--- config.mk ---
export PLATFORM = ihp-sg13g2
export DESIGN_NAME = reg_dump_streamer
export DESIGN_NICKNAME = d
export VERILOG_FILES = /design/src/rtl/reg_dump_streamer.sv
export SDC_FILE = /design/constraint.sdc
export NUM_CORES = 1
export LEC_CHECK = 0
export ABC_AREA = 0
export BUFFER_PORTS_ARGS = -buffer_cell sg13g2_buf_2
export CAP_MARGIN = 20
export CORE_MARGIN = 20
export CORE_UTILIZATION = 35
export CTS_CLUSTER_DIAMETER = 40
export DETAILED_ROUTE_END_ITERATION = 7
export GPL_TIMING_DRIVEN = 0
export PLACE_DENSITY = 0.59
export SYNTH_ARGS = -nofsm -noshare
export SYNTH_HDL_FRONTEND = slang
export SYNTH_SLANG_ARGS = --single-unit
--- constraint.sdc ---
create_clock -name clk -period 1.2 [get_ports clk]
set_input_delay 0.18 -clock clk [delete_from_list [all_inputs] [get_ports clk]]
set_output_delay 0.18 -clock clk [all_outputs]
set_load 0.02 [all_outputs]
--- src/rtl/reg_dump_streamer.sv ---
`default_nettype none
// ============================================================================
// Module   : reg_dump_streamer
// Purpose  : Walks a 2^ADDR_WIDTH-entry register file two words per fetch and
//            streams the contents in ascending address order over valid/ready.
// Revision : 1.0 - initial release
// ============================================================================
module reg_dump_streamer #(
    parameter int DATA_WIDTH = 32,
    parameter int ADDR_WIDTH = 4
) (
    input  logic                  clk,
    input  logic                  reset_n,
    input  logic                  start,
    output logic                  busy,
    output logic                  done,
    output logic [ADDR_WIDTH-1:0] read_addr1,
    output logic [ADDR_WIDTH-1:0] read_addr2,
    input  logic [DATA_WIDTH-1:0] read_data1,
    input  logic [DATA_WIDTH-1:0] read_data2,
    output logic                  out_valid,
    input  logic                  out_ready,
    output logic [DATA_WIDTH-1:0] out_data,
    output logic [ADDR_WIDTH-1:0] out_addr,
    output logic                  out_last
);

    typedef enum logic [0:0] {
        S_IDLE   = 1'b0,
        S_STREAM = 1'b1
    } state_t;

    localparam logic [ADDR_WIDTH-1:0] C_TWO = ADDR_WIDTH'(2);
    localparam logic [ADDR_WIDTH-1:0] C_ONE = ADDR_WIDTH'(1);

    state_t                r_state, w_state_nxt;
    logic [ADDR_WIDTH-1:0] r_base, w_base_nxt, w_base_inc;
    logic [DATA_WIDTH-1:0] r_slot0, r_slot1, w_slot0_nxt, w_slot1_nxt;
    logic                  r_head, w_head_nxt;
    logic [1:0]            r_count, w_count_nxt;
    logic                  r_fetched_all, w_fetched_all_nxt;
    logic                  r_done, w_done_nxt;
    logic                  w_valid, w_hs, w_last;
    logic [ADDR_WIDTH-1:0] w_word_addr;

    assign w_base_inc  = r_base + C_TWO;
    assign w_valid     = (r_state == S_STREAM) && (r_count != 2'd0);
    // The buffered pair was fetched from the even address two below base.
    assign w_word_addr = (r_base - C_TWO) | ADDR_WIDTH'(r_head);
    assign w_last      = w_valid && (w_word_addr == '1);
    assign w_hs        = w_valid && out_ready;

    assign read_addr1 = r_base;
    assign read_addr2 = r_base | C_ONE;
    assign busy       = (r_state == S_STREAM);
    assign done       = r_done;
    assign out_valid  = w_valid;
    assign out_data   = w_valid ? (r_head ? r_slot1 : r_slot0) : '0;
    assign out_addr   = w_valid ? w_word_addr : '0;
    assign out_last   = w_last;

    always_comb begin
        w_state_nxt       = r_state;
        w_base_nxt        = r_base;
        w_slot0_nxt       = r_slot0;
        w_slot1_nxt       = r_slot1;
        w_head_nxt        = r_head;
        w_count_nxt       = r_count;
        w_fetched_all_nxt = r_fetched_all;
        w_done_nxt        = 1'b0;
        case (r_state)
            S_IDLE: begin
                w_base_nxt        = '0;
                w_count_nxt       = 2'd0;
                w_fetched_all_nxt = 1'b0;
                if (start) begin
                    w_slot0_nxt       = read_data1;
                    w_slot1_nxt       = read_data2;
                    w_count_nxt       = 2'd2;
                    w_head_nxt        = 1'b0;
                    w_base_nxt        = w_base_inc;
                    w_fetched_all_nxt = (w_base_inc == '0);
                    w_state_nxt       = S_STREAM;
                end
            end
            S_STREAM: begin
                if (w_hs) begin
                    if (w_last) begin
                        w_state_nxt       = S_IDLE;
                        w_done_nxt        = 1'b1;
                        w_count_nxt       = 2'd0;
                        w_head_nxt        = 1'b0;
                        w_base_nxt        = '0;
                        w_fetched_all_nxt = 1'b0;
                    end else if ((r_count == 2'd1) && !r_fetched_all) begin
                        // Refill on the same edge as the odd word leaves.
                        w_slot0_nxt       = read_data1;
                        w_slot1_nxt       = read_data2;
                        w_count_nxt       = 2'd2;
                        w_head_nxt        = 1'b0;
                        w_base_nxt        = w_base_inc;
                        w_fetched_all_nxt = (w_base_inc == '0);
                    end else begin
                        w_head_nxt  = ~r_head;
                        w_count_nxt = r_count - 2'd1;
                    end
                end
            end
            default: w_state_nxt = S_IDLE;
        endcase
    end

    always_ff @(posedge clk or negedge reset_n) begin
        if (!reset_n) begin
            r_state       <= S_IDLE;
            r_base        <= '0;
            r_slot0       <= '0;
            r_slot1       <= '0;
            r_head        <= 1'b0;
            r_count       <= 2'd0;
            r_fetched_all <= 1'b0;
            r_done        <= 1'b0;
        end else begin
            r_state       <= w_state_nxt;
            r_base        <= w_base_nxt;
            r_slot0       <= w_slot0_nxt;
            r_slot1       <= w_slot1_nxt;
            r_head        <= w_head_nxt;
            r_count       <= w_count_nxt;
            r_fetched_all <= w_fetched_all_nxt;
            r_done        <= w_done_nxt;
        end
    end

endmodule
`default_nettype wire

--- ihp-sg13g2_excerpts/config.mk ---
# Some lines of ihp-sg13g2/config.mk
# The design's config.mk overrides what is set with ?=.
export DONT_USE_CELLS += \
sg13g2_lgcp_1 \
sg13g2_sighold \
sg13g2_slgcp_1 \
sg13g2_dfrbp_2
export MIN_ROUTING_LAYER    ?= Metal2
export MAX_ROUTING_LAYER    ?= Metal5
--- ihp-sg13g2_excerpts/tech.lef ---
# Some lines of ihp-sg13g2/lef/sg13g2_tech.lef
LAYER Metal1
  TYPE ROUTING ;
  DIRECTION HORIZONTAL ;
  PITCH 0.42 ;
  WIDTH 0.16 ;
END Metal1
LAYER Metal2
  TYPE ROUTING ;
  DIRECTION VERTICAL ;
  PITCH 0.48 ;
  WIDTH 0.20 ;
END Metal2
LAYER Metal3
  TYPE ROUTING ;
  DIRECTION HORIZONTAL ;
  PITCH 0.42 ;
  WIDTH 0.20 ;
END Metal3
LAYER Metal4
  TYPE ROUTING ;
  DIRECTION VERTICAL ;
  PITCH 0.48 ;
  WIDTH 0.20 ;
END Metal4
LAYER Metal5
  TYPE ROUTING ;
  DIRECTION HORIZONTAL ;
  PITCH 0.42 ;
  WIDTH 0.20 ;
END Metal5
# Some lines of ihp-sg13g2/lef/sg13g2_stdcell.lef
SITE CoreSite
  CLASS CORE ;
  SIZE 0.48 BY 3.78 ;
END CoreSite
--- ihp-sg13g2_excerpts/setRC.tcl ---
# Some lines of ihp-sg13g2/setRC.tcl
# Resistance in kohm and capacitance in pF, per um of wire. Final timing uses extracted values instead.
set_layer_rc -layer Metal2 -resistance 2.53519E-03 -capacitance 1.69121E-04
set_layer_rc -layer Metal3 -resistance 1.54329E-03 -capacitance 1.82832E-04
set_layer_rc -layer Metal4 -resistance 6.31424E-04 -capacitance 1.66454E-04
set_layer_rc -layer Metal5 -resistance 6.84051E-04 -capacitance 8.57431E-05
set_wire_rc -signal -resistance 2.07259E-03 -capacitance 1.73072E-04
set_wire_rc -clock -resistance 2.48603E-03 -capacitance 1.44812E-04
--- ihp-sg13g2_excerpts/cells.lib ---
/* Parts of the Liberty data used for synthesis and timing (excerpt, values as in the source).
   Cells: for some kinds of gate, the type with the most total area after synthesis (run 1). It also
   covers part of the worst setup path after layout (run 1). Delay tables are given for some arcs of
   that path. Where several tables fit an arc's edges, the slowest sets its delay; tables that set
   no delay on this path are left out. Other cells, attributes and tables are omitted. */
/* ihp-sg13g2/lib/sg13g2_stdcell_typ_1p20V_25C.lib */
library (sg13g2_stdcell_typ_1p20V_25C) {
  delay_model : table_lookup;
  capacitive_load_unit (1,pf);
  leakage_power_unit : "1pW";
  time_unit : "1ns";
  voltage_unit : "1V";
  input_threshold_pct_fall : 50;
  input_threshold_pct_rise : 50;
  nom_temperature : 25;
  nom_voltage : 1.2;
  output_threshold_pct_fall : 50;
  output_threshold_pct_rise : 50;
  slew_lower_threshold_pct_fall : 20;
  slew_lower_threshold_pct_rise : 20;
  slew_upper_threshold_pct_fall : 80;
  slew_upper_threshold_pct_rise : 80;
  operating_conditions (sg13g2_stdcell_typ_1p20V_25C) {
    process : 1;
    temperature : 25;
    voltage : 1.2;
  }
  lu_table_template (TIMING_DELAY_7x7ds1) {
    variable_1 : input_net_transition;
    variable_2 : total_output_net_capacitance;
  }
  cell (sg13g2_a21oi_1) {
    area : 9.072;
    cell_leakage_power : 114.477;
    pin (Y) {
      direction : "output";
      function : "!((A1*A2)+B1)";
      max_capacitance : 0.3;
      timing () {
        related_pin : "B1";
        timing_sense : negative_unate;
        timing_type : combinational;
        when : "(A1 * !A2)";
        cell_fall (TIMING_DELAY_7x7ds1) {
          index_1 ("0.0186, 0.0966, 0.174, 0.3294, 0.6408, 1.263, 2.5074");
          index_2 ("0.001, 0.0234, 0.039, 0.0648, 0.108, 0.18, 0.3");
          values ( \
            "0.0222611, 0.0743531, 0.10908, 0.166455, 0.262454, 0.422416, 0.68893", \
            "0.0440485, 0.120523, 0.158282, 0.216673, 0.31273, 0.47274, 0.739557", \
            "0.0556424, 0.155019, 0.199287, 0.263072, 0.361697, 0.521813, 0.78804", \
            "0.0705636, 0.206756, 0.263456, 0.340963, 0.451861, 0.618426, 0.885465", \
            "0.0902977, 0.282609, 0.35997, 0.462048, 0.600134, 0.793414, 1.07854", \
            "0.11463, 0.387467, 0.498386, 0.638619, 0.826027, 1.07259, 1.41312", \
            "0.142128, 0.521548, 0.682962, 0.887897, 1.14802, 1.48885, 1.93339" \
          );
        }
      }
    }
    pin (A1) {
      direction : "input";
      capacitance : 0.00301392;
    }
    pin (A2) {
      direction : "input";
      capacitance : 0.00304949;
    }
    pin (B1) {
      direction : "input";
      capacitance : 0.00287829;
    }
  }
  cell (sg13g2_buf_8) {
    area : 23.5872;
    pin (X) {
      direction : "output";
      function : "A";
      max_capacitance : 2.4;
      timing () {
        related_pin : "A";
        timing_sense : positive_unate;
        timing_type : combinational;
        cell_rise (TIMING_DELAY_7x7ds1) {
          index_1 ("0.0186, 0.0966, 0.174, 0.3294, 0.6408, 1.263, 2.5074");
          index_2 ("0.001, 0.1872, 0.312, 0.5184, 0.864, 1.44, 2.4");
          values ( \
            "0.0558704, 0.128711, 0.172578, 0.244419, 0.365035, 0.565099, 0.898737", \
            "0.0936785, 0.167695, 0.211413, 0.283443, 0.403843, 0.604508, 0.938082", \
            "0.118276, 0.194256, 0.23788, 0.309986, 0.430223, 0.630608, 0.964049", \
            "0.153844, 0.234287, 0.277558, 0.348997, 0.468887, 0.668695, 1.00243", \
            "0.202884, 0.292883, 0.335451, 0.406911, 0.526009, 0.725633, 1.05896", \
            "0.269509, 0.377137, 0.419155, 0.489546, 0.608051, 0.806617, 1.13888", \
            "0.359444, 0.487487, 0.536873, 0.606497, 0.725066, 0.923544, 1.25452" \
          );
        }
      }
    }
    pin (A) {
      direction : "input";
      capacitance : 0.00856578;
    }
  }
  cell (sg13g2_dfrbpq_1) {
    area : 48.9888;
    cell_leakage_power : 510.516;
    pin (Q) {
      direction : "output";
      function : "IQ";
      max_capacitance : 0.3;
    }
    pin (CLK) {
      direction : "input";
      capacitance : 0.00276968;
    }
    pin (D) {
      direction : "input";
      capacitance : 0.00141962;
    }
    pin (RESET_B) {
      direction : "input";
      capacitance : 0.00508666;
    }
    ff (IQ,IQN) {
      clear : "RESET_B'";
      clocked_on : "CLK";
      next_state : "D";
    }
  }
  cell (sg13g2_mux2_1) {
    area : 18.144;
    cell_leakage_power : 246.339;
    pin (X) {
      direction : "output";
      function : "(!S*A0)+(S*A1)";
      max_capacitance : 0.3;
    }
    pin (A0) {
      direction : "input";
      capacitance : 0.00278055;
    }
    pin (A1) {
      direction : "input";
      capacitance : 0.00288461;
    }
    pin (S) {
      direction : "input";
      capacitance : 0.00505031;
    }
  }
  cell (sg13g2_nand2_1) {
    area : 7.2576;
    cell_leakage_power : 81.2456;
    pin (Y) {
      direction : "output";
      function : "!(A*B)";
      max_capacitance : 0.3;
    }
    pin (A) {
      direction : "input";
      capacitance : 0.00288593;
    }
    pin (B) {
      direction : "input";
      capacitance : 0.00297812;
    }
  }
}
## Word-level counts from Yosys, hierarchy flattened

Cells that the tools add are included.

- Bits of input ports: 68
- Register bits: 74
- Logic and storage cells: 71

- Bitwise gates (word level): 3
- Reduce and logical (&&, ||, !) cells: 10
- Equal/unequal tests: 7
- Add/subtract/negate cells: 3
- Multiplexer cells: 40

Operator list:

| cell | number |
|---|---|
| two-way mux 32 bit | 10 |
| one-hot mux 32 bit (2 select lines) | 2 |
| two-way mux 4 bit | 5 |
| two-way mux 1 bit | 14 |
| two-way mux 2 bit | 4 |
| one-hot mux 4 bit (2 select lines) | 1 |
| one-hot mux 1 bit (2 select lines) | 3 |
| adder 4 x 2 -> 4 bit (second input constant) | 1 |
| == test 4 bit (second input constant) | 1 |
| logical AND 1 bit | 4 |
| zero test 4 bit | 1 |
| != test 2 x 1 -> 1 bit (second input constant) | 2 |
| != test 2 bit (second input constant) | 2 |
| OR 4 x 1 -> 4 bit | 1 |
| one-hot mux 2 bit (2 select lines) | 1 |
| AND reduction 2 bit | 2 |
| AND reduction 4 bit | 1 |
| subtractor 4 x 2 -> 4 bit (second input constant) | 1 |
| != test 3 x 2 -> 1 bit (second input constant) | 1 |
| == test 2 x 1 -> 1 bit (second input constant) | 1 |
| inverter 1 bit | 2 |
| nonzero test 2 bit | 1 |
| subtractor 2 x 1 -> 2 bit (second input constant) | 1 |
| zero test 1 bit | 1 |

## Logic depth before layout (Yosys ltp)

Gate-level depths: netlist (run 1).

- Word-level depth: 7
- Depth in mapped cells: 8
- Gate-level depth less buffers: 5

## Worst setup path after synthesis (run 1)

Ideal clock, no wire load.

- Kind: reg2reg
- Start point: register r_base[1] (netlist: read_addr1[1])
- End point: register r_slot0[0]
- Data required time: 1,083 ps
- Path buffers: 3
- Cell stages (with the launch flop): 8
- Library setup time: 117 ps
- Clock period less this slack: 1,136 ps
- Path slack: 64 ps
- Data arrival time: 1,018 ps
- Cell sequence: dfrbpq_1 buf_2 or4_1 inv_2 a21oi_2 buf_8 buf_8 mux2_1

- Cells in the longest elaborated chain, start to end: 6

Ends and longest elaborated chain:

| item | line | source |
|---|---|---|
| start: declaration | 37 | `logic [ADDR_WIDTH-1:0] r_base, w_base_nxt, w_base_inc;` |
| start signal: assignment | 125 | `r_base <= w_base_nxt;` |
| subtractor 4 x 2 -> 4 bit | 49 | `assign w_word_addr = (r_base - C_TWO) \| ADDR_WIDTH'(r_head);` |
| OR 4 x 1 -> 4 bit | 49 |  |
| == test 4 bit | 50 | `assign w_last = w_valid && (w_word_addr == '1);` |
| logical AND 1 bit | 50 |  |
| via out_last | 25 | `output logic out_last` |
| != test 2 bit (no source line) | -- |  |
| AND reduction 4 bit (no source line) | -- |  |
| end signal: assignment | 126 | `r_slot0 <= w_slot0_nxt;` |
| end: declaration | 38 | `logic [DATA_WIDTH-1:0] r_slot0, r_slot1, w_slot0_nxt, w_slot1_nxt;` |

The timed path passes the listed nets, and every way through them passes these cells.
A chain may end at the register's enable or synchronous reset.

## Final worst setup path (run 1)

- Start point: register r_count[0]
- End point: output out_data[20]

- Cells in the longest elaborated chain, start to end: 3

Ends and longest elaborated chain:

| item | line | source |
|---|---|---|
| start: declaration | 40 | `logic [1:0] r_count, w_count_nxt;` |
| start signal: assignment | 129 | `r_count <= w_count_nxt;` |
| nonzero test 2 bit | 47 | `assign w_valid = (r_state == S_STREAM) && (r_count != 2'd0);` |
| logical AND 1 bit | 47 |  |
| two-way mux 32 bit | 58 | `assign out_data = w_valid ? (r_head ? r_slot1 : r_slot0) : '0;` |
| end: declaration | 23 | `output logic [DATA_WIDTH-1:0] out_data,` |

No other way between the ends.

## Cells and area after synthesis (run 1), for the excerpt's cell types

Instances and area:

| cell | number | area (um^2) |
|---|---|---|
| dfrbpq_1 | 73 | 3,576.2 |
| mux2_1 | 66 | 1,197.5 |
| nand2_1 | 69 | 500.8 |
| a21oi_1 | 38 | 344.7 |
| buf_8 | 7 | 165.1 |
| other types (23) | 67 | 584.2 |
| all cells | 320 | 6,368.5 |

## Cell delays on the worst setup path of the routed design (run 1)

Loads are pin plus wire capacitance. Wire resistance can move a delay away from a plain table lookup.

- Kind: reg2out
- Launch clock arrival: 0.3264 ns

Arcs:

| cell | arc | edges | input wire delay (ns) | input transition (ns) | output load (pF) | cell delay (ns) |
|---|---|---|---|---|---|---|
| dfrbpq_2 | CLK to Q | rise to fall | 0.0000 | 0.0328 | 0.0104 | 0.1864 |
| o21ai_1 | A1 to Y | fall to rise | 0.0002 | 0.0297 | 0.0104 | 0.1368 |
| buf_2 | A to X | rise to rise | 0.0001 | 0.1335 | 0.0154 | 0.1275 |
| buf_8 | A to X | rise to rise | 0.0002 | 0.0454 | 0.0594 | 0.0913 |
| buf_8 | A to X | rise to rise | 0.0002 | 0.0421 | 0.0326 | 0.0794 |
| buf_16 | A to X | rise to rise | 0.0007 | 0.0297 | 0.0477 | 0.0705 |
| a21oi_1 | B1 to Y | rise to fall | 0.0001 | 0.0257 | 0.0037 | 0.0308 |
| buf_2 | A to X | fall to fall | 0.0000 | 0.0436 | 0.0286 | 0.1096 |

- Data arrival time: 1.1609 ns
- Data required time: 1.0200 ns
- Path slack: -0.1409 ns

==> out/qor.yml, run 1 <==
fin_nets: 585
slowest_delay_ns: 0.19
r2r_start: "r_count[0]$_DFFE_PN0P_"
final.setup.worst_slack_ns: -0.141
worst-setup-path-type: "reg -> out"
syn_area_per_cell_um2: 19.9
failed_checks: "fanout limit, setup timing"
synth_cell_type_count: 28
ios: 116
max_freq_mhz: 746
tns_ns: -10.67
status: "complete, but fails checks"
overflow: 0
htreeDepth: 4
die_w_um: 175
vdd_drop_max_v: 0.0612
drt_iter0_drc: 82
cap_violations: 0
core_area_um2: 17300
holdCritPathClass: "in -> reg"
nWellTaps: 0
cts_tree: "built"
place_congestion: 0.545
drt-total-wl_um: 15900
clockRootBuffer: "buf_4"
synth_seq_cells: 73
drv_slew: 0
clock_latency_ns: 0.33
vias_per_cell: 5.54
clk_pin_slew_ns: 0.03
utilization_pct: 57.1
io_buffers: 113
cp_data_required_time_ns: 1.02
worstPathMaxFanout: 8
ys_seq_area_share_pct: 56.2
reg2reg_setup_slack_ns: -0.12
max_slew.worst_pin.slew_ns: 0.251
crit_start: "r_count[0]$_DFFE_PN0P_"
cts_buffers: 17
drt-pass1-iter-count: 4
slew_headroom_pct: 90.0
syn_area_um2: 6370
routedWlPerCell_um: 30.4
layout_common_cells: "97 x buf_2, 69 x nand2_1, 69 x dfrbpq_1"
min_period_over_period_pct: 112
hpwl_um: 11900
worstPathArrival_ns: 1.16
die-area_um2: 30600
dpl_cell_area_um2: 7640
finish.instance_area_um2: 9870
hold_violations: 0
drc: 0
rows: 34
p_leak_nw: 570
finClkSkew_ns: 0.00402
diodes: 0
cp_slowest_cell: "dfrbpq_2"
grt_pass1_wl_um: 22900
end_kind: "primary output"
antenna_found_initial: 0
grt_pass1_vias: 3257
finalCriticalPeriod_ns: 1.34
syn_inst: 320
power_density_nw_per_um2: 1290
final_common_cell: "buf_2"
area_growth_pct: 55.0
p_total_w: 0.0127
grt_max_degree: 17
fillers: 890
min-delay-start: "read_data2[8]"
num_vias: 2892
ant_nets: 0
grt.total_usage_pct: 6.84
clk_path_buf_depth: 2
hold-worst-slack_ns: 0.0388
drv_fanout: 1
setup_viol: 100
syn-num-nets: 388
cp-start-kind: "register"
yosys_warnings: 1
cts_sinks: 73
rsz0062_at_grt: "yes"
fp.dieH_um: 175
cp_cell_sequence: "o21ai_1 -> buf_2 -> buf_8 -> buf_8 -> buf_16 -> a21oi_1 -> buf_2"
initial_core_util_pct: 36.9
drive_gt1_share_pct: 41.8
critical path: cells and delay by family, from the launching register on:
family / cells / cell delay [ns]
buf+inv: 5 / 0.48
flops: 1 / 0.19
compound gates: 2 / 0.17
final timing paths:
check,end,cells after the start
max,out_data[20],7
min,r_slot1[8]$_DFFE_PN0P_,2
max reg2reg,r_slot0[1]$_DFFE_PN0P_,10
min reg2reg,r_slot1[22]$_DFFE_PN0P_,1
max in group asynchronous,r_slot0[14]$_DFFE_PN0P_,5
min in group asynchronous,r_slot1[29]$_DFFE_PN0P_,3
repair_timing:
action | CTS | global route
gates resized for setup | 138 | 43
setup buffers | 18 | 27
pin swaps | 5 | 5
hold buffers | 0 | 0
setup endpoints to repair | 101 | 102
hold endpoints to repair | 0 | 0
power by group:
part           internal (W)  switching, W
clock               0.00102      0.000672
sequential          0.00493      0.000388
combinational       0.00347       0.00223
total               0.00943       0.00329
through the flow:
step           setup WS [ns]  std cells
2_1_floorplan         0.0642        320
3_3_place_gp          -0.183        433
3_5_place_dp          -0.671        467
4_1_cts               -0.151        508
5_1_grt               -0.232        522
6_report              -0.141        522
routing by layer:
metal   GRT usage [%]  wire length, um  vias up
Metal1              -                -     1545
Metal2           15.7             8260     1327
Metal3           12.1             7500       20
Metal4              0              136        0
Metal5              0                0        -
cell usage after synthesis:
cell | instances | share of area (%)
dfrbpq_1 | 73 | 56
nand2_1 | 69 | 7.9
mux2_1 | 66 | 19
a21oi_1 | 38 | 5.4
buf_1 | 17 | 1.9
buf_8 | 7 | 2.6
nor2_1 | 7 | 0.80
inv_1 | 5 | 0.43
nand2b_1 | 5 | 0.71
and2_1 | 4 | 0.57
o21ai_1 | 4 | 0.57
nand4_1 | 3 | 0.51
nor2b_1 | 3 | 0.43
a21o_1 | 2 | 0.40
buf_2 | 2 | 0.28
nand3_1 | 2 | 0.28
nor3_1 | 2 | 0.28
a21oi_2 | 1 | 0.23
a221oi_1 | 1 | 0.23
a22oi_1 | 1 | 0.17
and3_1 | 1 | 0.20
inv_2 | 1 | 0.11
nand3b_1 | 1 | 0.20
or2_1 | 1 | 0.14
or4_1 | 1 | 0.23
tiehi | 1 | 0.11
tielo | 1 | 0.11
xnor2_1 | 1 | 0.23
final cells by class:
class	count	area (um2)	share of cell area, %
Inverter	6	49.0	0.496
Tie cell	2	14.5	0.147
Timing Repair Buffer	180	2710	27.4
Clock buffer	17	392	3.97
Multi-Input combinational cell	213	2580	26.1
Clock inverter	7	38.1	0.386
Sequential cell	73	3580	36.3
Buffer	24	508	5.15
state kept, by name (all words and copies together), names as in the netlist:
name	cells
r_slot0	32
r_slot1	32
read_addr1	3
r_count	2
busy	1
done	1
r_fetched_all	1
r_head	1
logic make-up (layout without fill, tap and decap cells):
family | count (synthesis) | after routing | synth area share (%)
AO/OA/AOI/OAI | 47 | 47 | 7.01
buffers and inverters | 32 | 234 | 5.36
multiplexers | 66 | 66 | 18.8
XOR/XNOR | 1 | 1 | 0.228
AND/OR/NAND/NOR | 99 | 99 | 12.2
other | 2 | 2 | 0.228
flip-flops | 73 | 73 | 56.2
(Power assumes the default switching activity.)
==> run 2: changes to the inputs <==
--- a/config.mk
+++ b/config.mk
@@ -6,14 +6,14 @@
 export NUM_CORES = 1
 export LEC_CHECK = 0
 export ABC_AREA = 0
-export BUFFER_PORTS_ARGS = -buffer_cell sg13g2_buf_2
+export BUFFER_PORTS_ARGS = -buffer_cell sg13g2_buf_4
 export CAP_MARGIN = 20
 export CORE_MARGIN = 20
 export CORE_UTILIZATION = 35
 export CTS_CLUSTER_DIAMETER = 40
 export DETAILED_ROUTE_END_ITERATION = 7
 export GPL_TIMING_DRIVEN = 0
-export PLACE_DENSITY = 0.59
+export PLACE_DENSITY_LB_ADDON = 0.08
 export SYNTH_ARGS = -nofsm -noshare
 export SYNTH_HDL_FRONTEND = slang
 export SYNTH_SLANG_ARGS = --single-unit
==> run 2 against run 1 <==
Against the previous run: the flow still finishes with violations (fanout limit, setup timing); die area stayed put; utilization is 3.5 points higher; count of clock-buffer cells in the layout stayed put; setup slack worse by 0.035 ns; sequential share of layout area is 2.0 points lower; sequential power hardly changed; first-iteration DRC count is 18% higher; critical path type is now reg -> reg; highest routed layer unchanged.
==> out/qor.yml, run 2 (same netlist as run 1, synthesis figures left out) <==
status: "complete, but fails checks"
failed_checks: "fanout limit, setup timing"
drt_iter0_drc: 97
holdCritPathClass: "in -> reg"
drc: 0
max_slew.worst_pin.slew_ns: 0.251
rows: 34
io_buffers: 113
slew_headroom_pct: 90.0
r2r_start: "r_count[0]$_DFFE_PN0P_"
drt-total-wl_um: 16200
multi_input_area_um2: 2650
htreeDepth: 4
worstPathArrival_ns: 1.59
r2r_cells: 11
core_area_um2: 17300
die_w_um: 175
cp_data_required_time_ns: 1.41
end_kind: "register"
area_growth_pct: 64.4
cp_slowest_cell: "or4_1"
grt_pass1_wl_um: 24600
grt_max_degree: 17
worstSetupEndpoint: "r_slot1[23]$_DFFE_PN0P_"
num_vias: 2962
cp_cell_sequence: "o21ai_1 -> buf_1 -> or4_1 -> buf_2 -> inv_4 -> a21oi_2 -> buf_8 -> buf_16 -> buf_16 -> buf_16 -> mux2_1"
grtUsagemetal2_pct: 17.1
r2r_end: "r_slot1[23]$_DFFE_PN0P_"
ant_nets: 0
vdd_drop_max_v: 0.0126
grt.total_usage_pct: 7.25
min_period_over_period_pct: 115
drive_gt1_share_pct: 44.4
overflow: 0
drv_fanout: 1
vias_per_cell: 5.57
setup_viol: 101
clk_path_buf_depth: 2
worst-setup-path-type: "reg -> reg"
rsz0062_at_grt: "yes"
dp.cells: 465
fin_nets: 595
antenna_found_initial: 0
diodes: 0
clock_latency_ns: 0.33
grt_pass1_vias: 3420
cts_sinks: 73
p_total_w: 0.0130
cap_violations: 0
cts_tree: "built"
final_common_cell: "buf_4"
fp.dieH_um: 175
grt_use_metal3_pct: 12.4
max_freq_mhz: 727
layout_common_cells: "97 x buf_4, 67 x dfrbpq_1, 66 x mux2_1"
power_density_nw_per_um2: 1240
slowest_delay_ns: 0.24
die-area_um2: 30600
drt-pass1-iter-count: 4
fillers: 870
hold_violations: 0
initial_core_util_pct: 36.9
use_metal4_pct: 0
stdcell_count: 532
finClkSkew_ns: 0.00666
hpwl_um: 11900
cp_common_cell: "buf_16"
grt_busiest_layer: "Metal2"
tns_ns: -13.03
place_congestion: 0.530
clockRootBuffer: "buf_4"
ios: 116
clk_pin_slew_ns: 0.04
cp-start-kind: "register"
seq_area_um2: 3590
final.setup.worst_slack_ns: -0.176
p_leak_nw: 544
crit_start: "r_count[0]$_DFFE_PN0P_"
cts_buffers: 17
routedWlPerCell_um: 30.5
nWellTaps: 0
drv_slew: 0
reg2reg_setup_slack_ns: -0.18
worstPathMaxFanout: 8
finalCriticalPeriod_ns: 1.38
==> run 2: cell type report <==
type	count	area share [%]
inverters	6	0.433
repair buffers	192	30.9
multi-input cells	213	25.4
clock buffers	17	3.74
flip-flops and latches	73	34.3
tie cells	2	0.139
clock inverters	7	0.364
plain buffers	22	4.80
==> run 2: routing by layer <==
| metal | wire, um | up-vias |
|---|---|---|
| Metal4 | 136 | 0 |
| Metal3 | 7690 | 27 |
| Metal1 | - | 1559 |
| Metal5 | 0 | - |
| Metal2 | 8420 | 1376 |
==> run 2: how the worst min path moves through the flow <==
| stage | from | endpoint | slack, ns | cells after the start |
|---|---|---|---|---|
| CTS | read_data1[8] | r_slot0[8]$_DFFE_PN0P_ | 0.02 | 2 |
| floorplan | reset_n | busy$_DFF_PN0_ | 0.28 | 0 |
| detailed placement | r_slot0[25]$_DFFE_PN0P_ | r_slot0[25]$_DFFE_PN0P_ | 0.31 | 1 |
| finish | read_data1[9] | r_slot0[9]$_DFFE_PN0P_ | 0.04 | 2 |
| global placement | r_slot0[28]$_DFFE_PN0P_ | r_slot0[28]$_DFFE_PN0P_ | 0.31 | 1 |
| global route | read_data1[9] | r_slot0[9]$_DFFE_PN0P_ | 0.004 | 2 |
==> run 2: what timing repair did <==
item                       CTS  global route
hold buffers                 0             1
hold endpoints to repair     0             1
gates resized for setup    140            55
pin swaps                    4             7
setup buffers               33            24
setup endpoints to repair  101           105
==> run 2: where the power goes <==
group | internal, W | switching (W)
Sequential | 0.00494 | 0.000406
Clock | 0.00102 | 0.000683
Combinational | 0.00365 | 0.00231
==> run 2: worst max-delay path: cells and delay by family (launching register included) <==
kind | cells | cell delay, ns
flip-flops | 1 | 0.19
AO/OA/AOI/OAI | 2 | 0.13
buffers and inverters | 7 | 0.59
multiplexers | 1 | 0.14
AND/OR/NAND/NOR | 1 | 0.24
==> run 2: per-stage QoR <==
| step | cell area, um2 | util [%] | hold WS [ns] | setup slack (ns) |
|---|---|---|---|---|
| 3_5_place_dp | 8240 | 47.7 | 0.310 | -0.668 |
| 4_1_cts | 10000 | 57.9 | 0.0201 | -0.156 |
| 2_1_floorplan | 6370 | - | 0.277 | 0.0642 |
| 6_report | 10500 | 60.6 | 0.0361 | -0.176 |
| 5_1_grt | 10500 | 60.6 | 0.00431 | -0.211 |
| 3_3_place_gp | 8010 | 46.4 | 0.309 | -0.108 |
==> run 3: changes to the inputs <==
==> constraint.sdc (replaced) <==
create_clock -name clk -period 1.6 [get_ports clk]
set_input_delay 0.24 -clock clk [delete_from_list [all_inputs] [get_ports clk]]
set_output_delay 0.24 -clock clk [all_outputs]
set_load 0.02 [all_outputs]
==> run 3 against run 2 <==
Against the previous run: the run ends with fanout limit unresolved; via count fell by 5.0%; sequential share of layout area rose by 5.7 points; non-clock buffer count fell by 26; design area fell by 14%; setup slack improved by 0.21 ns; die area did not move; global-route usage fell by 0.41 points; register-to-register slack improved by 0.27 ns; clock power fell by 25%; count of clock-buffer cells in the layout did not move; cell count fell by 4.9%; total power fell by 36%; critical path type is now reg -> out; largest power group is now sequential cells.
==> out/qor.yml, run 3 (same netlist as run 1, synthesis figures left out) <==
status: "complete, but fails checks"
failed_checks: "fanout limit"
cts_tree: "built"
postCtsHoldBufs: 0
grt_pass1_vias: 3335
grt_max_degree: 17
ant_nets: 0
fin_nets: 569
finClkSkew_ns: 0.00451
worstPathArrival_ns: 1.33
drt-pass1-iter-count: 4
routedWlPerCell_um: 30.0
antenna_found_initial: 0
cts_buffers: 17
stdcell_count: 506
clock_latency_ns: 0.33
overflow: 0
setup_viol: 0
io_buffers: 113
cp-start-kind: "register"
grt_busiest_layer: "Metal2"
drc: 0
hold_violations: 0
crit_start: "r_count[0]$_DFFE_PN0P_"
crit_family: "buffers and inverters"
pwr-share-comb_pct: 37.0
holdCritPathClass: "in -> reg"
final_common_cell: "buf_4"
die_w_um: 175
grt_use_metal3_pct: 12.0
diodes: 0
clk_path_buf_depth: 2
cp_slowest_cell: "dfrbpq_2"
tns_ns: 0
die-area_um2: 30600
core_area_um2: 17300
nWellTaps: 0
p_sw_share_pct: 26.1
internal-power_w: 0.00617
min_period_over_period_pct: 97.9
finalCriticalPeriod_ns: 1.57
grt_pass1_wl_um: 23100
crit_buf_inv: 6
place_congestion: 0.530
area_growth_pct: 40.7
cap_violations: 0
vias_per_cell: 5.56
max_slew.worst_pin.slew_ns: 0.254
drt-total-wl_um: 15200
grtUsagemetal2_pct: 15.7
utilization_pct: 51.9
num_vias: 2815
end_kind: "primary output"
ios: 116
worst-setup-path-type: "reg -> out"
initial_core_util_pct: 36.9
rows: 34
power.switching_w: 0.00218
drv_fanout: 1
min-delay-start: "read_data1[9]"
clkPwrFrac_pct: 15.3
cts_sinks: 73
slew_headroom_pct: 89.9
clockRootBuffer: "buf_4"
drv_slew: 0
p_leak_nw: 586
clk_pin_slew_ns: 0.04
layout_common_cells: "119 x buf_4, 70 x dfrbpq_1, 69 x nand2_1"
max_freq_mhz: 638
fp.dieH_um: 175
power_density_nw_per_um2: 933
dp.cells: 465
grt.total_usage_pct: 6.84
use_metal4_pct: 0
rsz0062_at_grt: "yes"
vdd_drop_max_v: 0.0103
worstPathMaxFanout: 8
seq_power_share_pct: 47.8
slowest_delay_ns: 0.20
cp_data_required_time_ns: 1.36
drt_iter0_drc: 84
r2r_start: "r_head$_DFFE_PN0P_"
cp_cell_sequence: "o21ai_1 -> buf_1 -> buf_2 -> buf_8 -> buf_4 -> buf_8 -> a21oi_1 -> buf_4"
hpwl_um: 11900
drive_gt1_share_pct: 33.4
htreeDepth: 4
[run 3: changes by cell type in the layout (fill, tap and decap cells not counted), moves of 5 or more]
| cell | before | now |
|---|---|---|
| buf_16 | 22 | 0 |
| buf_4 | 97 | 119 |
| a21oi_2 | 33 | 3 |
| a21oi_1 | 6 | 36 |
| nand2_2 | 5 | 0 |
| nand2_1 | 64 | 69 |
| buf_8 | 54 | 28 |
[run 3: what timing repair did]
item | in CTS | in global routing
setup buffers | 10 | 10
gates resized for setup | 26 | 17
endpoints found under the hold margin | 0 | 0
pin swaps | 1 | 2
setup endpoints to repair | 65 | 78
[run 3: cell type report]
cell class | count | area (um2)
plain buffers | 26 | 339
clock buffers | 17 | 392
clock inverters | 7 | 38.1
fillers | 1005 | 8320
inverters | 6 | 41.7
multi-input cells | 213 | 2450
flip-flops and latches | 73 | 3580
tie cells | 2 | 14.5
repair buffers | 162 | 2100
[run 3: path summary, 6_finish.rpt]
path	endpoint	slack [ns]	cells after the start
max	out_data[9]	0.03	8
min	r_slot0[9]$_DFFE_PN0P_	0.1	2
max reg2reg	r_slot1[26]$_DFFE_PN0P_	0.09	10
min reg2reg	r_slot1[31]$_DFFE_PN0P_	0.32	1
max in group asynchronous	r_slot0[25]$_DFFE_PN0P_	0.71	4
min in group asynchronous	r_slot1[9]$_DFFE_PN0P_	0.30	2
[run 3: stage by stage]
step                      hold WS [ns]  total power (W)  instance area (um2)  worst slack [ns]
after floorplan                  0.299          0.00567                 6370             0.464
after global placement           0.309          0.00670                 8010             0.232
after detailed placement         0.310          0.00685                 8240            -0.268
after CTS                       0.0802          0.00828                 8810           -0.0280
after global routing            0.0597          0.00881                 8960           -0.0802
final                           0.0979          0.00836                 8960            0.0336
[run 3: routing by layer]
layer | wire length (um) | up-vias
Metal1 | - | 1501
Metal2 | 7590 | 1292
Metal3 | 7500 | 22
Metal4 | 83 | 0
Metal5 | 0 | -
[run 3: power by group through the flow]
stage	clock network (W)	registers, W	logic [W]
final	0.00128	0.00399	0.00309
after global routing	0.00138	0.00406	0.00338
after CTS	0.00130	0.00401	0.00297
after detailed placement	0	0.00402	0.00282
after global placement	0	0.00402	0.00268
after floorplan	0	0.00396	0.00171
